This run uses the IHP SG13G2 PDK with a modified .lib file. The gates' delay, capacitance and power values were changed, so the results differ from those of the original IHP SG13G2. The other PDK files (.lef, .gds, wire RC) are unchanged.

`src/rtl/counter_pkg.sv`:
```
// Shared constants and helpers for the counter family.
package counter_pkg;

    localparam logic DIR_UP   = 1'b1;
    localparam logic DIR_DOWN = 1'b0;

    localparam int unsigned MODE_WRAP = 0;
    localparam int unsigned MODE_SAT  = 1;

    localparam int unsigned CLAMP_W = 32;

    // Limit a load value to the legal count range 0..modulus-1.
    function automatic logic [CLAMP_W-1:0] clamp(input logic [CLAMP_W-1:0] value,
                                                 input logic [CLAMP_W-1:0] modulus);
        logic [CLAMP_W-1:0] res;
        res = value;
        if (value >= modulus) begin
            res = modulus - CLAMP_W'(1);
        end
        return res;
    endfunction

endpackage

```
`src/rtl/counter_updown_mod_tick_prescaler.sv`:
```
// Enable prescaler: emits one tick every PRESCALE enabled cycles.
module tick_prescaler #(
    parameter int unsigned PRESCALE = 1
) (
    input  logic clock,
    input  logic reset,
    input  logic enable,
    input  logic clear,
    output logic tick
);

    localparam int unsigned PW   = (PRESCALE > 1) ? $clog2(PRESCALE) : 1;
    localparam logic [PW-1:0] LAST = PW'(PRESCALE - 1);

    logic [PW-1:0] pcnt_q;
    logic [PW-1:0] pcnt_d;

    // With PRESCALE=1 LAST is 0, so pcnt stays at 0 and tick follows enable.
    assign tick = enable && (pcnt_q == LAST);

    always_comb begin
        pcnt_d = pcnt_q;
        if (clear) begin
            pcnt_d = '0;
        end else if (enable) begin
            pcnt_d = tick ? '0 : pcnt_q + PW'(1);
        end
    end

    always_ff @(posedge clock) begin
        if (reset) begin
            pcnt_q <= '0;
        end else begin
            pcnt_q <= pcnt_d;
        end
    end

endmodule

```
`src/rtl/counter_updown_mod.sv`:
```
// Up/down modulus counter with wrap or saturate mode, parallel load and prescaled enable.
module counter_updown_mod
    import counter_pkg::*;
#(
    parameter int unsigned WIDTH    = 4,
    parameter int unsigned MODULUS  = 16,
    parameter int unsigned SATURATE = 0,
    parameter int unsigned PRESCALE = 1
) (
    input  logic             clock,
    input  logic             reset,
    input  logic             enable,
    input  logic             up_down,
    input  logic             load,
    input  logic [WIDTH-1:0] load_value,
    output logic [WIDTH-1:0] out,
    output logic             tc,
    output logic             wrap,
    output logic             sat_flag
);

    localparam logic [WIDTH-1:0] MAX_VAL = WIDTH'(MODULUS - 1);

    logic [WIDTH-1:0] cnt_q, cnt_d;
    logic             wrap_q, wrap_d;
    logic             sat_q, sat_d;
    logic             tick;

    tick_prescaler #(
        .PRESCALE (PRESCALE)
    ) u_tick_prescaler (
        .clock  (clock),
        .reset  (reset),
        .enable (enable),
        .clear  (load),
        .tick   (tick)
    );

    // Next count: load wins over a step; range ends either wrap or hold.
    always_comb begin
        cnt_d  = cnt_q;
        wrap_d = 1'b0;
        sat_d  = sat_q;
        if (load) begin
            cnt_d = WIDTH'(clamp(CLAMP_W'(load_value), CLAMP_W'(MODULUS)));
            sat_d = 1'b0;
        end else if (tick) begin
            if (up_down == DIR_UP) begin
                if (cnt_q == MAX_VAL) begin
                    if (SATURATE == MODE_SAT) begin
                        sat_d = 1'b1;
                    end else begin
                        cnt_d  = '0;
                        wrap_d = 1'b1;
                    end
                end else begin
                    cnt_d = cnt_q + WIDTH'(1);
                end
            end else begin
                if (cnt_q == '0) begin
                    if (SATURATE == MODE_SAT) begin
                        sat_d = 1'b1;
                    end else begin
                        cnt_d  = MAX_VAL;
                        wrap_d = 1'b1;
                    end
                end else begin
                    cnt_d = cnt_q - WIDTH'(1);
                end
            end
        end
    end

    always_ff @(posedge clock) begin
        if (reset) begin
            cnt_q  <= '0;
            wrap_q <= 1'b0;
            sat_q  <= 1'b0;
        end else begin
            cnt_q  <= cnt_d;
            wrap_q <= wrap_d;
            sat_q  <= sat_d;
        end
    end

    assign out      = cnt_q;
    assign wrap     = wrap_q;
    assign sat_flag = sat_q;
    assign tc       = (up_down == DIR_UP) ? (cnt_q == MAX_VAL) : (cnt_q == '0);

endmodule

```
`config.mk`:
```
export PLATFORM = ihp-sg13g2
export DESIGN_NAME = counter_updown_mod
export DESIGN_NICKNAME = d
export VERILOG_FILES = /design/src/rtl/counter_pkg.sv /design/src/rtl/counter_updown_mod_tick_prescaler.sv /design/src/rtl/counter_updown_mod.sv
export SDC_FILE = /design/constraint.sdc
export NUM_CORES = 1
export LEC_CHECK = 0
export ABC_AREA = 1
export BUFFER_PORTS_ARGS = -buffer_cell sg13g2_buf_4
export CORE_AREA = 20 20 83 86
export DETAILED_ROUTE_END_ITERATION = 16
export DIE_AREA = 0 0 103 106
export HOLD_SLACK_MARGIN = 0.06
export LIB_FILES = /design/modified/sg13g2_stdcell_typ_1p20V_25C.lib
export RECOVER_POWER = 100
export SLEW_MARGIN = 20
export SYNTH_ARGS = -nofsm -noshare
export SYNTH_HDL_FRONTEND = slang
export SYNTH_SLANG_ARGS = --single-unit
```
`constraint.sdc`:
```
create_clock -name clock -period 1.1 [get_ports clock]
set_input_delay 0.165 -clock clock [delete_from_list [all_inputs] [get_ports clock]]
set_output_delay 0.165 -clock clock [all_outputs]
set_load 0.02 [all_outputs]
```
`ihp-sg13g2_excerpts/config.mk`:
```
# From ihp-sg13g2/config.mk (excerpt)
# A value set with ?= is a default, which the design's own settings replace.
export DONT_USE_CELLS += \
sg13g2_lgcp_1 \
sg13g2_sighold \
sg13g2_slgcp_1 \
sg13g2_dfrbp_2
export MIN_ROUTING_LAYER    ?= Metal2
export MAX_ROUTING_LAYER    ?= Metal5
```
`ihp-sg13g2_excerpts/tech.lef`:
```
# From ihp-sg13g2/lef/sg13g2_tech.lef (excerpt)
LAYER Metal1
  TYPE ROUTING ;
  DIRECTION HORIZONTAL ;
  PITCH 0.42 ;
  WIDTH 0.16 ;
END Metal1
LAYER Metal2
  TYPE ROUTING ;
  DIRECTION VERTICAL ;
  PITCH 0.48 ;
  WIDTH 0.20 ;
END Metal2
LAYER Metal3
  TYPE ROUTING ;
  DIRECTION HORIZONTAL ;
  PITCH 0.42 ;
  WIDTH 0.20 ;
END Metal3
LAYER Metal4
  TYPE ROUTING ;
  DIRECTION VERTICAL ;
  PITCH 0.48 ;
  WIDTH 0.20 ;
END Metal4
LAYER Metal5
  TYPE ROUTING ;
  DIRECTION HORIZONTAL ;
  PITCH 0.42 ;
  WIDTH 0.20 ;
END Metal5
# From ihp-sg13g2/lef/sg13g2_stdcell.lef (excerpt)
SITE CoreSite
  CLASS CORE ;
  SIZE 0.48 BY 3.78 ;
END CoreSite
```
`ihp-sg13g2_excerpts/setRC.tcl`:
```
# From ihp-sg13g2/setRC.tcl (excerpt)
# Resistance in kohm and capacitance in pF, per um of wire. Final timing uses extracted values instead.
set_layer_rc -layer Metal2 -resistance 2.53519E-03 -capacitance 1.69121E-04
set_layer_rc -layer Metal3 -resistance 1.54329E-03 -capacitance 1.82832E-04
set_layer_rc -layer Metal4 -resistance 6.31424E-04 -capacitance 1.66454E-04
set_layer_rc -layer Metal5 -resistance 6.84051E-04 -capacitance 8.57431E-05
set_wire_rc -signal -resistance 2.07259E-03 -capacitance 1.73072E-04
set_wire_rc -clock -resistance 2.48603E-03 -capacitance 1.44812E-04
```
`ihp-sg13g2_excerpts/modified/cells.lib`:
```
/* modified .lib: these are not the original PDK's values */
/* Excerpt of the modified library that the flow read. It holds, for a selection of cell families,
   the type with the most instances after synthesis of the first run. It also covers part of the
   worst setup path after layout of the first run. Delay tables are given for some arcs of that
   path, cut to the rows and columns near its slews and loads. Further tables are examples, with
   their first few index points only. Everything else is left out. */
/* /design/modified/sg13g2_stdcell_typ_1p20V_25C.lib (modified) */
library (sg13g2_stdcell_typ_1p20V_25C) {
  delay_model : table_lookup;
  capacitive_load_unit (1,pf);
  leakage_power_unit : "1pW";
  time_unit : "1ns";
  voltage_unit : "1V";
  nom_voltage : 1.2;
  power_lut_template (POWER_7x7ds1) {
    variable_1 : input_transition_time;
    variable_2 : total_output_net_capacitance;
  }
  lu_table_template (TIMING_DELAY_7x7ds1) {
    variable_1 : input_net_transition;
    variable_2 : total_output_net_capacitance;
  }
  power_lut_template (passive_POWER_7x1ds1) {
    variable_1 : input_transition_time;
  }
  cell (sg13g2_a22oi_1) {
    area : 10.8486;
    cell_leakage_power : 223.573;
    pin (Y) {
      direction : "output";
      function : "!((A1*A2)+(B1*B2))";
      timing () {
        related_pin : "A1";
        timing_sense : negative_unate;
        timing_type : combinational;
        cell_rise (TIMING_DELAY_7x7ds1) {
          index_1 ("0.0186, 0.0966");
          index_2 ("0.001, 0.0234, 0.039");
          values ( \
            "0.0957133, 0.328423, 0.488062", \
            "0.14519, 0.387375, 0.547673" \
          );
        }
      }
    }
    pin (A1) {
      direction : "input";
      capacitance : 0.00431402;
      rise_capacitance : 0.00428199;
      fall_capacitance : 0.00434604;
    }
    pin (A2) {
      direction : "input";
      capacitance : 0.00430301;
      rise_capacitance : 0.00437441;
      fall_capacitance : 0.00423162;
    }
    pin (B1) {
      direction : "input";
      capacitance : 0.00422264;
      rise_capacitance : 0.00441332;
      fall_capacitance : 0.00403197;
    }
    pin (B2) {
      direction : "input";
      capacitance : 0.00419139;
      rise_capacitance : 0.00427952;
      fall_capacitance : 0.00410328;
    }
  }
  cell (sg13g2_buf_1) {
    area : 7.2576;
    cell_leakage_power : 147.825;
    pin (X) {
      direction : "output";
      function : "A";
    }
    pin (A) {
      direction : "input";
      capacitance : 0.00226339;
      rise_capacitance : 0.00229273;
      fall_capacitance : 0.00223405;
    }
  }
  cell (sg13g2_buf_4) {
    area : 14.5152;
    pin (X) {
      direction : "output";
      function : "A";
      timing () {
        related_pin : "A";
        timing_sense : positive_unate;
        timing_type : combinational;
        cell_rise (TIMING_DELAY_7x7ds1) {
          index_1 ("0.0186, 0.0966, 0.174");
          index_2 ("0.001, 0.0936, 0.156");
          values ( \
            "0.0885784, 0.18309, 0.238117", \
            "0.140703, 0.236693, 0.291434", \
            "0.177586, 0.276668, 0.331198" \
          );
        }
      }
    }
    pin (A) {
      direction : "input";
      capacitance : 0.00370215;
      rise_capacitance : 0.0038592;
      fall_capacitance : 0.00354511;
    }
  }
  cell (sg13g2_dfrbpq_1) {
    area : 48.9888;
    cell_leakage_power : 387.992;
    pin (Q) {
      direction : "output";
      function : "IQ";
    }
    pin (CLK) {
      direction : "input";
      capacitance : 0.00351749;
      rise_capacitance : 0.00377107;
      fall_capacitance : 0.00322165;
      internal_power () {
        rise_power (passive_POWER_7x1ds1) {
          index_1 ("0.0186, 0.0966, 0.174");
          values ( \
            "0.0144713, 0.0139653, 0.0139998" \
          );
        }
      }
    }
    pin (D) {
      direction : "input";
      capacitance : 0.00180292;
      rise_capacitance : 0.0017901;
      fall_capacitance : 0.00181574;
    }
    pin (RESET_B) {
      direction : "input";
      capacitance : 0.00646006;
      rise_capacitance : 0.00647267;
      fall_capacitance : 0.00644954;
    }
    ff (IQ,IQN) {
      clear : "RESET_B'";
      clocked_on : "CLK";
      next_state : "D";
    }
  }
  cell (sg13g2_dfrbpq_2) {
    area : 50.8032;
    pin (Q) {
      direction : "output";
      function : "IQ";
      timing () {
        related_pin : "CLK";
        timing_sense : non_unate;
        timing_type : rising_edge;
        cell_fall (TIMING_DELAY_7x7ds1) {
          index_1 ("0.0186, 0.0966");
          index_2 ("0.001, 0.0468, 0.078");
          values ( \
            "0.220171, 0.302503, 0.348781", \
            "0.269772, 0.35201, 0.398338" \
          );
        }
      }
    }
    pin (CLK) {
      direction : "input";
      capacitance : 0.00352941;
      rise_capacitance : 0.00378342;
      fall_capacitance : 0.00323305;
    }
    pin (D) {
      direction : "input";
      capacitance : 0.00180757;
      rise_capacitance : 0.00179493;
      fall_capacitance : 0.00182021;
    }
    pin (RESET_B) {
      direction : "input";
      capacitance : 0.00651601;
      rise_capacitance : 0.00652917;
      fall_capacitance : 0.00650505;
    }
    ff (IQ,IQN) {
      clear : "RESET_B'";
      clocked_on : "CLK";
      next_state : "D";
    }
  }
  cell (sg13g2_inv_1) {
    area : 5.4432;
    cell_leakage_power : 65.5233;
    pin (Y) {
      direction : "output";
      function : "!(A)";
      timing () {
        related_pin : "A";
        timing_sense : negative_unate;
        timing_type : combinational;
        cell_rise (TIMING_DELAY_7x7ds1) {
          index_1 ("0.0186, 0.0966");
          index_2 ("0.001, 0.0234");
          values ( \
            "0.0220042, 0.0908397", \
            "0.0426217, 0.136296" \
          );
        }
      }
      internal_power () {
        related_pin : "A";
        rise_power (POWER_7x7ds1) {
          index_1 ("0.0186, 0.0966, 0.174");
          index_2 ("0.001, 0.0234");
          values ( \
            "0.00203462, 0.00261639", \
            "0.00203401, 0.00229254", \
            "0.00227988, 0.0022179" \
          );
        }
      }
    }
    pin (A) {
      direction : "input";
      capacitance : 0.0031542;
      rise_capacitance : 0.00321112;
      fall_capacitance : 0.00309728;
    }
  }
  cell (sg13g2_nand2_1) {
    area : 7.2576;
    cell_leakage_power : 95.8698;
    pin (Y) {
      direction : "output";
      function : "!(A*B)";
      internal_power () {
        related_pin : "B";
        rise_power (POWER_7x7ds1) {
          index_1 ("0.0186, 0.0966");
          index_2 ("0.001, 0.0234, 0.039");
          values ( \
            "0.00186061, 0.00200133, 0.00197779", \
            "0.0017151, 0.00187149, 0.00187645" \
          );
        }
      }
    }
    pin (A) {
      direction : "input";
      capacitance : 0.00328996;
      rise_capacitance : 0.00333751;
      fall_capacitance : 0.00324241;
    }
    pin (B) {
      direction : "input";
      capacitance : 0.00339506;
      rise_capacitance : 0.00352947;
      fall_capacitance : 0.00326063;
    }
  }
  cell (sg13g2_nand3_1) {
    area : 9.072;
    pin (Y) {
      direction : "output";
      function : "!(A*B*C)";
      timing () {
        related_pin : "B";
        timing_sense : negative_unate;
        timing_type : combinational;
        cell_fall (TIMING_DELAY_7x7ds1) {
          index_1 ("0.0966, 0.174");
          index_2 ("0.001, 0.0234");
          values ( \
            "0.101505, 0.285523", \
            "0.123439, 0.325902" \
          );
        }
      }
    }
    pin (A) {
      direction : "input";
      capacitance : 0.00328294;
      rise_capacitance : 0.00332394;
      fall_capacitance : 0.00324193;
    }
    pin (B) {
      direction : "input";
      capacitance : 0.00343082;
      rise_capacitance : 0.003551;
      fall_capacitance : 0.00331064;
    }
    pin (C) {
      direction : "input";
      capacitance : 0.00339625;
      rise_capacitance : 0.00353428;
      fall_capacitance : 0.00325822;
    }
  }
  cell (sg13g2_nor2_2) {
    area : 10.8864;
    cell_leakage_power : 223.912;
    pin (Y) {
      direction : "output";
      function : "!(A+B)";
      timing () {
        related_pin : "A";
        timing_sense : negative_unate;
        timing_type : combinational;
        cell_rise (TIMING_DELAY_7x7ds1) {
          index_1 ("0.0186, 0.0966");
          index_2 ("0.001, 0.0234, 0.039");
          values ( \
            "0.0701224, 0.189041, 0.269777", \
            "0.111656, 0.243678, 0.325831" \
          );
        }
      }
    }
    pin (A) {
      direction : "input";
      capacitance : 0.00591939;
      rise_capacitance : 0.00587275;
      fall_capacitance : 0.00596602;
    }
    pin (B) {
      direction : "input";
      capacitance : 0.00571641;
      rise_capacitance : 0.00586614;
      fall_capacitance : 0.00556666;
    }
  }
  cell (sg13g2_o21ai_1) {
    area : 9.072;
    cell_leakage_power : 145.636;
    pin (Y) {
      direction : "output";
      function : "!((A1+A2)*B1)";
      timing () {
        related_pin : "A2";
        timing_sense : negative_unate;
        timing_type : combinational;
        cell_rise (TIMING_DELAY_7x7ds1) {
          index_1 ("0.0966, 0.174");
          index_2 ("0.001, 0.0234, 0.039");
          values ( \
            "0.0958082, 0.274671, 0.39209", \
            "0.118311, 0.312607, 0.430503" \
          );
        }
      }
    }
    pin (A1) {
      direction : "input";
      capacitance : 0.00360756;
      rise_capacitance : 0.00370667;
      fall_capacitance : 0.00350844;
    }
    pin (A2) {
      direction : "input";
      capacitance : 0.00357444;
      rise_capacitance : 0.00377447;
      fall_capacitance : 0.00337442;
    }
    pin (B1) {
      direction : "input";
      capacitance : 0.0034343;
      rise_capacitance : 0.00353059;
      fall_capacitance : 0.00333801;
    }
  }
  cell (sg13g2_tiehi) {
    area : 7.2576;
    cell_leakage_power : 67.3567;
    pin (L_HI) {
      direction : "output";
      function : "1";
    }
  }
  cell (sg13g2_xnor2_1) {
    area : 14.5152;
    cell_leakage_power : 179.186;
    pin (Y) {
      direction : "output";
      function : "!(A^B)";
      timing () {
        related_pin : "A";
        timing_sense : non_unate;
        timing_type : combinational;
        cell_rise (TIMING_DELAY_7x7ds1) {
          index_1 ("0.0186, 0.0966, 0.174");
          index_2 ("0.001, 0.0234, 0.039");
          values ( \
            "0.0592917, 0.203192, 0.301218", \
            "0.0893122, 0.238255, 0.336678", \
            "0.107961, 0.26854, 0.367813" \
          );
        }
      }
    }
    pin (A) {
      direction : "input";
      capacitance : 0.00680237;
      rise_capacitance : 0.00684253;
      fall_capacitance : 0.00676221;
    }
    pin (B) {
      direction : "input";
      capacitance : 0.00615686;
      rise_capacitance : 0.00618263;
      fall_capacitance : 0.00613108;
    }
  }
}
```
(results with the modified .lib)
Cells and area after synthesis of the first run, for the excerpt's cell types
{"cell_type": "inv_1", "n": 18, "area_um2": 98.0}
{"cell_type": "nand2_1", "n": 15, "area_um2": 108.9}
{"cell_type": "o21ai_1", "n": 9, "area_um2": 81.6}
{"cell_type": "dfrbpq_1", "n": 6, "area_um2": 293.9}
{"cell_type": "nand3_1", "n": 6, "area_um2": 54.4}
{"cell_type": "xnor2_1", "n": 1, "area_um2": 14.5}
{"cell_type": "nor2_2", "n": 1, "area_um2": 10.9}
{"cell_type": "a22oi_1", "n": 1, "area_um2": 10.8}
{"cell_type": "buf_1", "n": 1, "area_um2": 7.3}
{"cell_type": "tiehi", "n": 1, "area_um2": 7.3}
{"cell_type": "types not in the excerpt (5)", "n": 5, "area_um2": 43.5}
{"cell_type": "total", "n": 64, "area_um2": 731.2}

Worst setup path after layout of the first run, arc by arc
With extracted wires. A load is pins plus wire; the timer also models wire resistance, so a delay can differ from the table's value at that load.
{"block": "layout_launch", "kind": "register to output", "launch_clock_arrival_ns": 0.1833}
{"cell_type": "dfrbpq_2", "pins": "CLK->Q", "edges": "rise->fall", "input_wire_delay_ns": 0.0000, "input_slew_ns": 0.0500, "load_pF": 0.0204, "arc_delay_ns": 0.2749}
{"cell_type": "nor2_2", "pins": "A->Y", "edges": "fall->rise", "input_wire_delay_ns": 0.0002, "input_slew_ns": 0.0578, "load_pF": 0.0089, "arc_delay_ns": 0.1354}
{"cell_type": "nand3_1", "pins": "B->Y", "edges": "rise->fall", "input_wire_delay_ns": 0.0001, "input_slew_ns": 0.1030, "load_pF": 0.0080, "arc_delay_ns": 0.1617}
{"cell_type": "o21ai_1", "pins": "A2->Y", "edges": "fall->rise", "input_wire_delay_ns": 0.0001, "input_slew_ns": 0.1202, "load_pF": 0.0092, "arc_delay_ns": 0.1696}
{"cell_type": "buf_4", "pins": "A->X", "edges": "rise->rise", "input_wire_delay_ns": 0.0001, "input_slew_ns": 0.1440, "load_pF": 0.0226, "arc_delay_ns": 0.1860}
{"block": "layout_capture", "t_arrival_ns": 1.1117, "required_time_ns": 0.9350, "slack_ns": -0.1767}

(results with the modified .lib)
==> metrics.yaml, run 1 <==
dp_hpwl_um: 1460
ys_warn_count: 1
hold_viol: 0
wl_per_cell_um: 17.0
dr.first_iter.drc_count: 23
die_w_um: 103
synth_comb_area_leader: "simple AND/OR/NAND/NOR gates"
finalSetupViolCount: 5
ios: 16
crit_arrival_ns: 1.11
antenna_left: 0
hold_buffers: 0
core-area_um2: 3770
grt_pass1_wl_um: 2680
ys_ff_latch: 6
synthSimpleGateAreaFrac_pct: 28.8
multiInputGateArea_um2: 328
pwr-share-seq_pct: 59.6
syn_to_final_growth_pct: 51.6
fin_util_pct: 29.4
antenna-diode-count: 0
cts.path.max_buffers: 2
die_h_um: 106
dieArea_um2: 10900
cts_sinks: 6
drive_gt1_share_pct: 26.0
timing.rr.end: "out[2]$_SDFFE_PP0P_"
tap_cells: 0
dr.pass1.iters: 4
yosysTopAreaCell: "dfrbpq_1"
crit_required_ns: 0.94
p_int_mw: 0.564
syn_avg_cell_area_um2: 11.4
grt_usage_pct: 2.31
clk_pin_slew_ns: 0.06
min_path_cells: 2
n_fill_cell: 268
endpoint_kind: "output pin"
routed_wl_um: 1700
yosysTopAreaCellShare_pct: 40.2
synth_cells: 64
fin_worst_skew_ns: 0.00723
p_sw_mw: 0.124
critical_path_class: "flip-flop to output pin"
fin_ws_ns: -0.177
violations: "negative setup slack"
crit_path_start_kind: "flip-flop"
synth_compound_area_share_pct: 12.7
comb_power_share_pct: 19.0
critPathMaxFanout: 3
h-tree-depth: 1
grt_antenna_before_repair: 0
total_power_mw: 0.688
cts_buffers: 3
holdCritPathClass: "input pin to flip-flop"
slew_violations: 0
ys.flop_type: "dfrbpq_1"
synth_area_leaders: "dfrbpq_1 (40%), nand2_1 (15%), inv_1 (13%)"
p_sw_share_pct: 18.0
design_area_um2: 1110
ys_types: 15
clkPwrFrac_pct: 21.4
fp-row-count: 16
synth-seq-area-share_pct: 40.2
synth_area_um2: 731
timing.slew.headroom_pct: 92.4
clk_latency_ns: 0.19
root_buffer: "buf_2"
r2r_cells: 8
place_area_um2: 1030
worst_slew_pin_slew_ns: 0.190
initial_core_util_pct: 19.4
worstHoldStart: "reset"
avgViaCountPerCell: 4.52
post-place-ws_ns: -0.0800
grt-ovfl-total: 0
period_share_pct: 116
r2r_slack_ns: -0.12
dr_total_vias: 452
tritoncts: "built"
synth_xor_area_share_pct: 1.99
p_leak_nw: 199
max_freq_ghz: 0.783
status: "complete, but fails checks"
nNetsFinal: 110
synth_mux_area_share_pct: 0
maxCapViolCount: 0
powerDensity_nw_per_um2: 621
regArea_um2: 298
r2r_start: "out[0]$_SDFFE_PP0P_"
period_needed_ns: 1.28
grt_max_degree: 7
drv_fanout: 0
rsz0062_at_grt: "yes"
max-vdd-ir-drop_mv: 4.72
holdPathEnd: "u_tick_prescaler.pcnt_q$_SDFFE_PP0P_"
port_buffers: 14
drcViolationCount: 0
grt_pass1_vias: 435
place.gp.congestion: 0.473
-- worst max-delay path, stage by stage (launching register included) --
cell and delay [ns]:
dfrbpq_2 0.27, nor2_2 0.14, nand3_1 0.16, o21ai_1 0.17
buf_4 0.19
-- routing by layer --
metal | track usage [%] | wire [um]
Metal4 | 0 | 54
Metal5 | 0 | 0
Metal2 | 6.48 | 1040
Metal3 | 3.26 | 612
-- cell families after synthesis --
family,Yosys count
simple gates,26
buf+inv,19
compound gates,10
flops,6
other cells,2
xor+xnor,1
-- how the worst max path moves through the flow --
| stage | start | to | slack, ns |
|---|---|---|---|
| detailed placement | out[1]$_SDFFE_PP0P_ | out[2]$_SDFFE_PP0P_ | -0.08 |
| floorplan | out[1]$_SDFFE_PP0P_ | wrap$_SDFF_PP0_ | -0.16 |
| CTS | out[0]$_SDFFE_PP0P_ | tc | -0.19 |
| finish | out[0]$_SDFFE_PP0P_ | tc | -0.18 |
| global placement | out[1]$_SDFFE_PP0P_ | out[2]$_SDFFE_PP0P_ | -0.04 |
| global route | out[0]$_SDFFE_PP0P_ | tc | -0.28 |
-- layout make-up --
type	count	area share [%]
Timing Repair Buffer	28	26.5
Multi-Input combinational cell	37	29.6
Tie cell	7	4.58
Sequential cell	6	26.8
Inverter	18	9.33
Clock buffer	4	3.11
-- cells in the final DEF, fill, tap and decap left out, types with 2 or more instances in the layout --
cell	Yosys	routed
nand2_1	15	13
buf_4	0	12
buf_1	1	15
nand2_2	0	2
buf_2	0	5
dfrbpq_1	6	4
tiehi	1	6
inv_1	18	15
nor2_2	1	2
dfrbpq_2	0	2
inv_2	0	3
o21ai_1	9	9
nand3_1	6	6
-- power groups by stage --
| stage | Sequential (mW) | Combinational, mW | Clock, mW |
|---|---|---|---|
| after floorplan | 0.422 | 0.0479 | 0 |
| after global placement | 0.415 | 0.119 | 0 |
| after detailed placement | 0.415 | 0.123 | 0 |
| after CTS | 0.410 | 0.127 | 0.151 |
| after global routing | 0.410 | 0.144 | 0.162 |
| final | 0.410 | 0.131 | 0.147 |
-- registers in the layout (all words and copies together) (netlist names) --
name,count
wrap,1
out,4
u_tick_prescaler.pcnt_q,1
-- cell usage after synthesis (6+ instances only) --
master	instances
nand3_1	6
nand2_1	15
inv_1	18
o21ai_1	9
dfrbpq_1	6
-- stage by stage --
stage	std cells	TNS (ns)	hold slack [ns]
3_3_place_gp	91	-0.0671	0.370
5_1_grt	100	-0.970	0.152
6_report	100	-0.492	0.166
4_1_cts	97	-0.424	0.162
3_5_place_dp	91	-0.235	0.377
2_1_floorplan	69	-0.206	0.255
-- repair_timing --
action,in CTS,in global routing
setup buffers,3,4
hold endpoints to repair,0,0
endpoints found under the setup margin,4,6
pin swaps,5,10
gates resized for setup,3,5
Note: power is estimated with default switching activity, not from simulation.
==> inputs of run 2 (changes only) <==
Settings changed: BUFFER_PORTS_ARGS -buffer_cell sg13g2_buf_4 to -buffer_cell sg13g2_buf_2, MAX_ROUTING_LAYER set to Metal4, SLEW_MARGIN 20 to not set.
(results with the modified .lib)
==> run 2 against run 1 <==
  * The flow still finishes with violations (negative setup slack)
  * Combinational power shrank 15%
  * Clock skew up 0.0010 ns
  * Register-to-register slack about the same
  * Critical endpoint unchanged
  * Largest cell class unchanged
  * Largest power group unchanged
==> metrics.yaml, run 2 (synthesized netlist as in run 1, its figures left out) <==
status: "complete, but fails checks"
violations: "negative setup slack"
wl_metal2_um: 1040
fin_ws_ns: -0.189
dieArea_um2: 10900
root_buffer: "buf_2"
endpoint_kind: "output pin"
crit_start: "out[0]$_SDFFE_PP0P_"
wl_metal4_um: 56
cts.path.max_buffers: 2
slew_violations: 0
p_leak_nw: 199
grt_max_degree: 7
crit_required_ns: 0.94
largest_reg_flops: 4
worst_slew_pin_slew_ns: 0.190
cp_top_family: "simple AND/OR/NAND/NOR gates"
dp_hpwl_um: 1380
cts_sinks: 6
finalSetupViolCount: 5
hold_viol: 0
die_w_um: 103
powerDensity_nw_per_um2: 659
port_buffers: 14
antenna_left: 0
max_freq_ghz: 0.776
dr_total_vias: 464
multiInputGateArea_um2: 325
ios: 16
cts_buffers: 3
crit_path_start_kind: "flip-flop"
regArea_um2: 298
h-tree-depth: 1
layout_common_cells: "inv_1 (16), buf_2 (16), nand2_1 (14)"
r2r_start: "out[0]$_SDFFE_PP0P_"
clk_pin_slew_ns: 0.06
period_share_pct: 117
tritoncts: "built"
grt-ovfl-total: 0
drive_gt1_share_pct: 23.7
critPathMaxFanout: 3
critPathBufInv: 2
tap_cells: 0
worstHoldStart: "reset"
place.gp.congestion: 0.581
cp_slowest_cell: "dfrbpq_2"
path_cells: "nand2_2 > inv_2 > nand3_1 > nand2b_1 > o21ai_1 > buf_2"
rsz0062_at_grt: "yes"
fin_cells: 97
holdCritPathClass: "input pin to flip-flop"
antenna-diode-count: 0
setup_tns_ns: -0.422
critical_path_class: "flip-flop to output pin"
dr.first_iter.drc_count: 44
hold_buffers: 0
max-vdd-ir-drop_mv: 3.91
place_area_um2: 943
wl_per_cell_um: 17.4
n_fill_cell: 283
drv_fanout: 0
core-area_um2: 3770
clk_latency_ns: 0.20
dr_wl_metal3_um: 594
routed_wl_um: 1690
maxCapViolCount: 0
post-place-ws_ns: -0.0491
avgViaCountPerCell: 4.78
fin_worst_skew_ns: 0.00825
grt_antenna_before_repair: 0
drcViolationCount: 0
grt_pass1_vias: 463
dr.pass1.iters: 4
total_power_mw: 0.669
die_h_um: 106
grt_pass1_wl_um: 2770
initial_core_util_pct: 19.4
period_needed_ns: 1.29
dp_cells: 89
timing.slew.headroom_pct: 92.4
fp-row-count: 16
syn_to_final_growth_pct: 38.7
nNetsFinal: 107
design_area_um2: 1010
critPathMaxStageDelay_ns: 0.27
crit_arrival_ns: 1.12
grt_usage_pct: 3.36
[run 2: changes by cell type in the layout (fill, tap and decap cells not counted), sizes merged]
cell and delta:
buf -3
[run 2: final timing paths]
path / to / slack [ns] / depth (start not counted)
max: tc / -0.19 / 6
min: u_tick_prescaler.pcnt_q$_SDFFE_PP0P_ / 0.16 / 2
max reg2reg: out[3]$_SDFFE_PP0P_ / -0.11 / 8
min reg2reg: u_tick_prescaler.pcnt_q$_SDFFE_PP0P_ / 0.43 / 2
[run 2: repair_timing]
item | 4_1_cts | 5_1_grt
endpoints found under the setup margin | 3 | 6
gates resized for setup | 4 | 3
setup buffers | 4 | 1
pin swaps | 4 | 3
[run 2: layer usage]
metal,up-vias,track usage [%],share of wire [%]
Metal1,260,-,-
Metal2,187,6.71,61
Metal3,17,3.36,35
Metal4,0,0,3.3
Metal5,-,-,0
[run 2: power by group]
| group | internal [mW] | switching (mW) |
|---|---|---|
| Clock | 0.0917 | 0.0562 |
| Sequential | 0.404 | 0.00632 |
| Combinational | 0.0501 | 0.0605 |
[run 2: cell type report]
type / instances / share of cell area [%]
repair buffers: 25 / 20.2
flip-flops and latches: 6 / 29.3
clock buffers: 4 / 3.40
tie cells: 7 / 5.01
inverters: 18 / 10.0
multi-input cells: 37 / 32.0
[run 2: worst register-to-register path, stage delays in order (launching register included)]
cell and delay (ns):
dfrbpq_2 0.27, nor2_2 0.13, nand3_1 0.17, buf_2 0.15
nand3_1 0.06, nand3_1 0.11, nand2_1 0.07, nand2_1 0.07
inv_1 0.04
[run 2: per-stage QoR]
| step | hold WS (ns) | utilization (%) |
|---|---|---|
| final | 0.163 | 26.9 |
| after global routing | 0.167 | 26.9 |
| after CTS | 0.165 | 27.0 |
| after detailed placement | 0.378 | 25.0 |
| after global placement | 0.368 | 25.0 |
| after floorplan | 0.255 | - |
==> inputs of run 3 (changes only) <==
Settings changed: SYNTH_HIERARCHICAL set to 1.
(results with the modified .lib)
==> run 3 against run 2 <==
  * The flow still finishes with violations (negative setup slack)
  * Sequential share of layout area decreased by 2.6 points
  * Worst hold slack got worse by 0.00092 ns
  * Clock power increased by 3%
==> metrics.yaml, run 3 <==
wl_per_cell_um: 16.1
antenna_left: 0
tritoncts: "built"
p_sw_mw: 0.132
hold_buffers: 0
period_needed_ns: 1.26
design_area_um2: 1110
drcViolationCount: 0
die_h_um: 106
critPathMaxFanout: 3
place_area_um2: 1010
fin_ws_ns: -0.162
ys_ff_latch: 6
grt_usage_pct: 3.42
finalSetupViolCount: 6
synth_area_um2: 802
status: "complete, but fails checks"
die_w_um: 103
grt-ovfl-total: 0
drive_gt1_share_pct: 25.7
syn_to_final_growth_pct: 38.9
dr_total_vias: 454
timing.slew.headroom_pct: 93.5
powerDensity_nw_per_um2: 612
dp_hpwl_um: 1470
critical_path_class: "flip-flop to output pin"
nNetsFinal: 119
post-place-ws_ns: -0.0449
violations: "negative setup slack"
routed_wl_um: 1760
clkPwrFrac_pct: 22.2
drv_fanout: 0
layout_common_cells: "buf_1 (21), inv_1 (17), buf_2 (14)"
synth-seq-area-share_pct: 36.7
crit_required_ns: 0.94
fp-row-count: 16
core-area_um2: 3770
max_freq_ghz: 0.792
holdCritPathClass: "input pin to flip-flop"
largest_reg_flops: 4
p_int_mw: 0.550
h-tree-depth: 1
synth_cells: 71
grt_antenna_before_repair: 0
wl_metal2_um: 1100
clk_latency_ns: 0.19
period_share_pct: 115
ys.flop_type: "dfrbpq_1"
root_buffer: "buf_2"
port_buffers: 14
ios: 16
ys_types: 15
setup_tns_ns: -0.474
dp_cells: 96
max-vdd-ir-drop_mv: 2.47
highest_layer: "Metal4"
tap_cells: 0
initial_core_util_pct: 21.3
syn_avg_cell_area_um2: 11.3
regArea_um2: 298
yosysTopAreaCell: "dfrbpq_1"
cts.path.max_buffers: 2
pwr-share-seq_pct: 60.2
wl_metal4_um: 39
worst_slew_pin_slew_ns: 0.162
maxCapViolCount: 0
dr.first_iter.drc_count: 10
dieArea_um2: 10900
yosysTopAreaCellShare_pct: 36.7
multiInputGateArea_um2: 354
hold_viol: 0
crit_path_start_kind: "flip-flop"
synth_area_leaders: "dfrbpq_1 (37%), inv_1 (13%), nand2_1 (13%)"
place.gp.congestion: 0.581
crit_arrival_ns: 1.10
slew_violations: 0
fin_worst_skew_ns: 0.00450
endpoint_kind: "output pin"
mostFrequentLayoutCell: "buf_1"
cts_buffers: 3
cts_sinks: 6
rsz0062_at_grt: "yes"
grt_pass1_vias: 468
grt_max_degree: 7
total_power_mw: 0.682
avgViaCountPerCell: 4.17
clk_pin_slew_ns: 0.06
dr.pass1.iters: 3
fin_cells: 109
n_fill_cell: 278
antenna-diode-count: 0
yosys.cell_count.top_type: "inv_1"
synth_common_cells: "inv_1 (19), nand2_1 (14), o21ai_1 (8), dfrbpq_1 (6), nand3_1 (5)"
dr_wl_metal3_um: 618
p_sw_share_pct: 19.4
grt_pass1_wl_um: 2830
comb_power_share_pct: 17.5
p_leak_nw: 193
ys_warn_count: 4
run 3: changes by cell type in the layout (fill, tap and decap cells not counted), moves of 2 or more:
cell | before | now
nand2_2 | 1 | 5
buf_1 | 13 | 21
nand2b_1 | 1 | 3
buf_2 | 16 | 14
inv_2 | 2 | 4
nand2_1 | 14 | 12
run 3: stage by stage:
step | hold WS (ns) | utilization, %
2_1_floorplan | 0.248 | -
3_3_place_gp | 0.366 | 26.8
3_5_place_dp | 0.366 | 26.8
4_1_cts | 0.157 | 28.7
5_1_grt | 0.160 | 29.5
6_report | 0.162 | 29.5
run 3: power groups by stage:
stage / logic (mW) / clock network (mW) / registers [mW]
2_1_floorplan: 0.0542 / 0 / 0.425
3_3_place_gp: 0.108 / 0 / 0.417
3_5_place_dp: 0.112 / 0 / 0.417
4_1_cts: 0.115 / 0.158 / 0.410
5_1_grt: 0.133 / 0.167 / 0.411
6_report: 0.120 / 0.152 / 0.410
run 3: path summary, 6_finish.rpt:
kind | startpoint | endpoint | slack, ns | depth (start not counted)
setup / recovery | out[1]$_SDFFE_PP0P_ | tc | -0.16 | 4
hold / removal | reset | out[0]$_SDFFE_PP0P_ | 0.16 | 2
setup reg to reg | out[1]$_SDFFE_PP0P_ | out[3]$_SDFFE_PP0P_ | -0.10 | 8
hold reg to reg | out[0]$_SDFFE_PP0P_ | out[0]$_SDFFE_PP0P_ | 0.60 | 3
run 3: what timing repair did:
action                     4_1_cts  5_1_grt
setup endpoints to repair        6        6
pin swaps                        3        5
setup buffers                    5        4
resized for setup                0        5
run 3: worst max-delay path, stage by stage, from the launching register on:
cell and delay [ns]:
dfrbpq_2 0.27, nor2_2 0.15, nand3_1 0.15, o21ai_1 0.16, buf_2 0.18
run 3: layer usage:
| metal | vias to the layer above | GRT usage (%) |
|---|---|---|
| Metal3 | 5 | 2.90 |
| Metal2 | 173 | 7.59 |
| Metal5 | - | - |
| Metal4 | 0 | 0 |
| Metal1 | 276 | - |
run 3: cells by family after synthesis:
family / Yosys count / share of synthesized area [%]
AOI/OAI and AO/OA: 9 / 10.2
xor gates and xnor gates: 2 / 3.62
buffers and inverters: 23 / 17.0
DFF: 6 / 36.7
other: 3 / 2.71
and+or+nand+nor: 28 / 29.9
run 3: cell type report:
cell class | instances | area share, %
clock buffers | 4 | 3.09
flip-flops and latches | 6 | 26.7
tie cells | 7 | 4.56
repair buffers | 31 | 22.0
inverters | 22 | 11.9
multi-input cells | 39 | 31.8
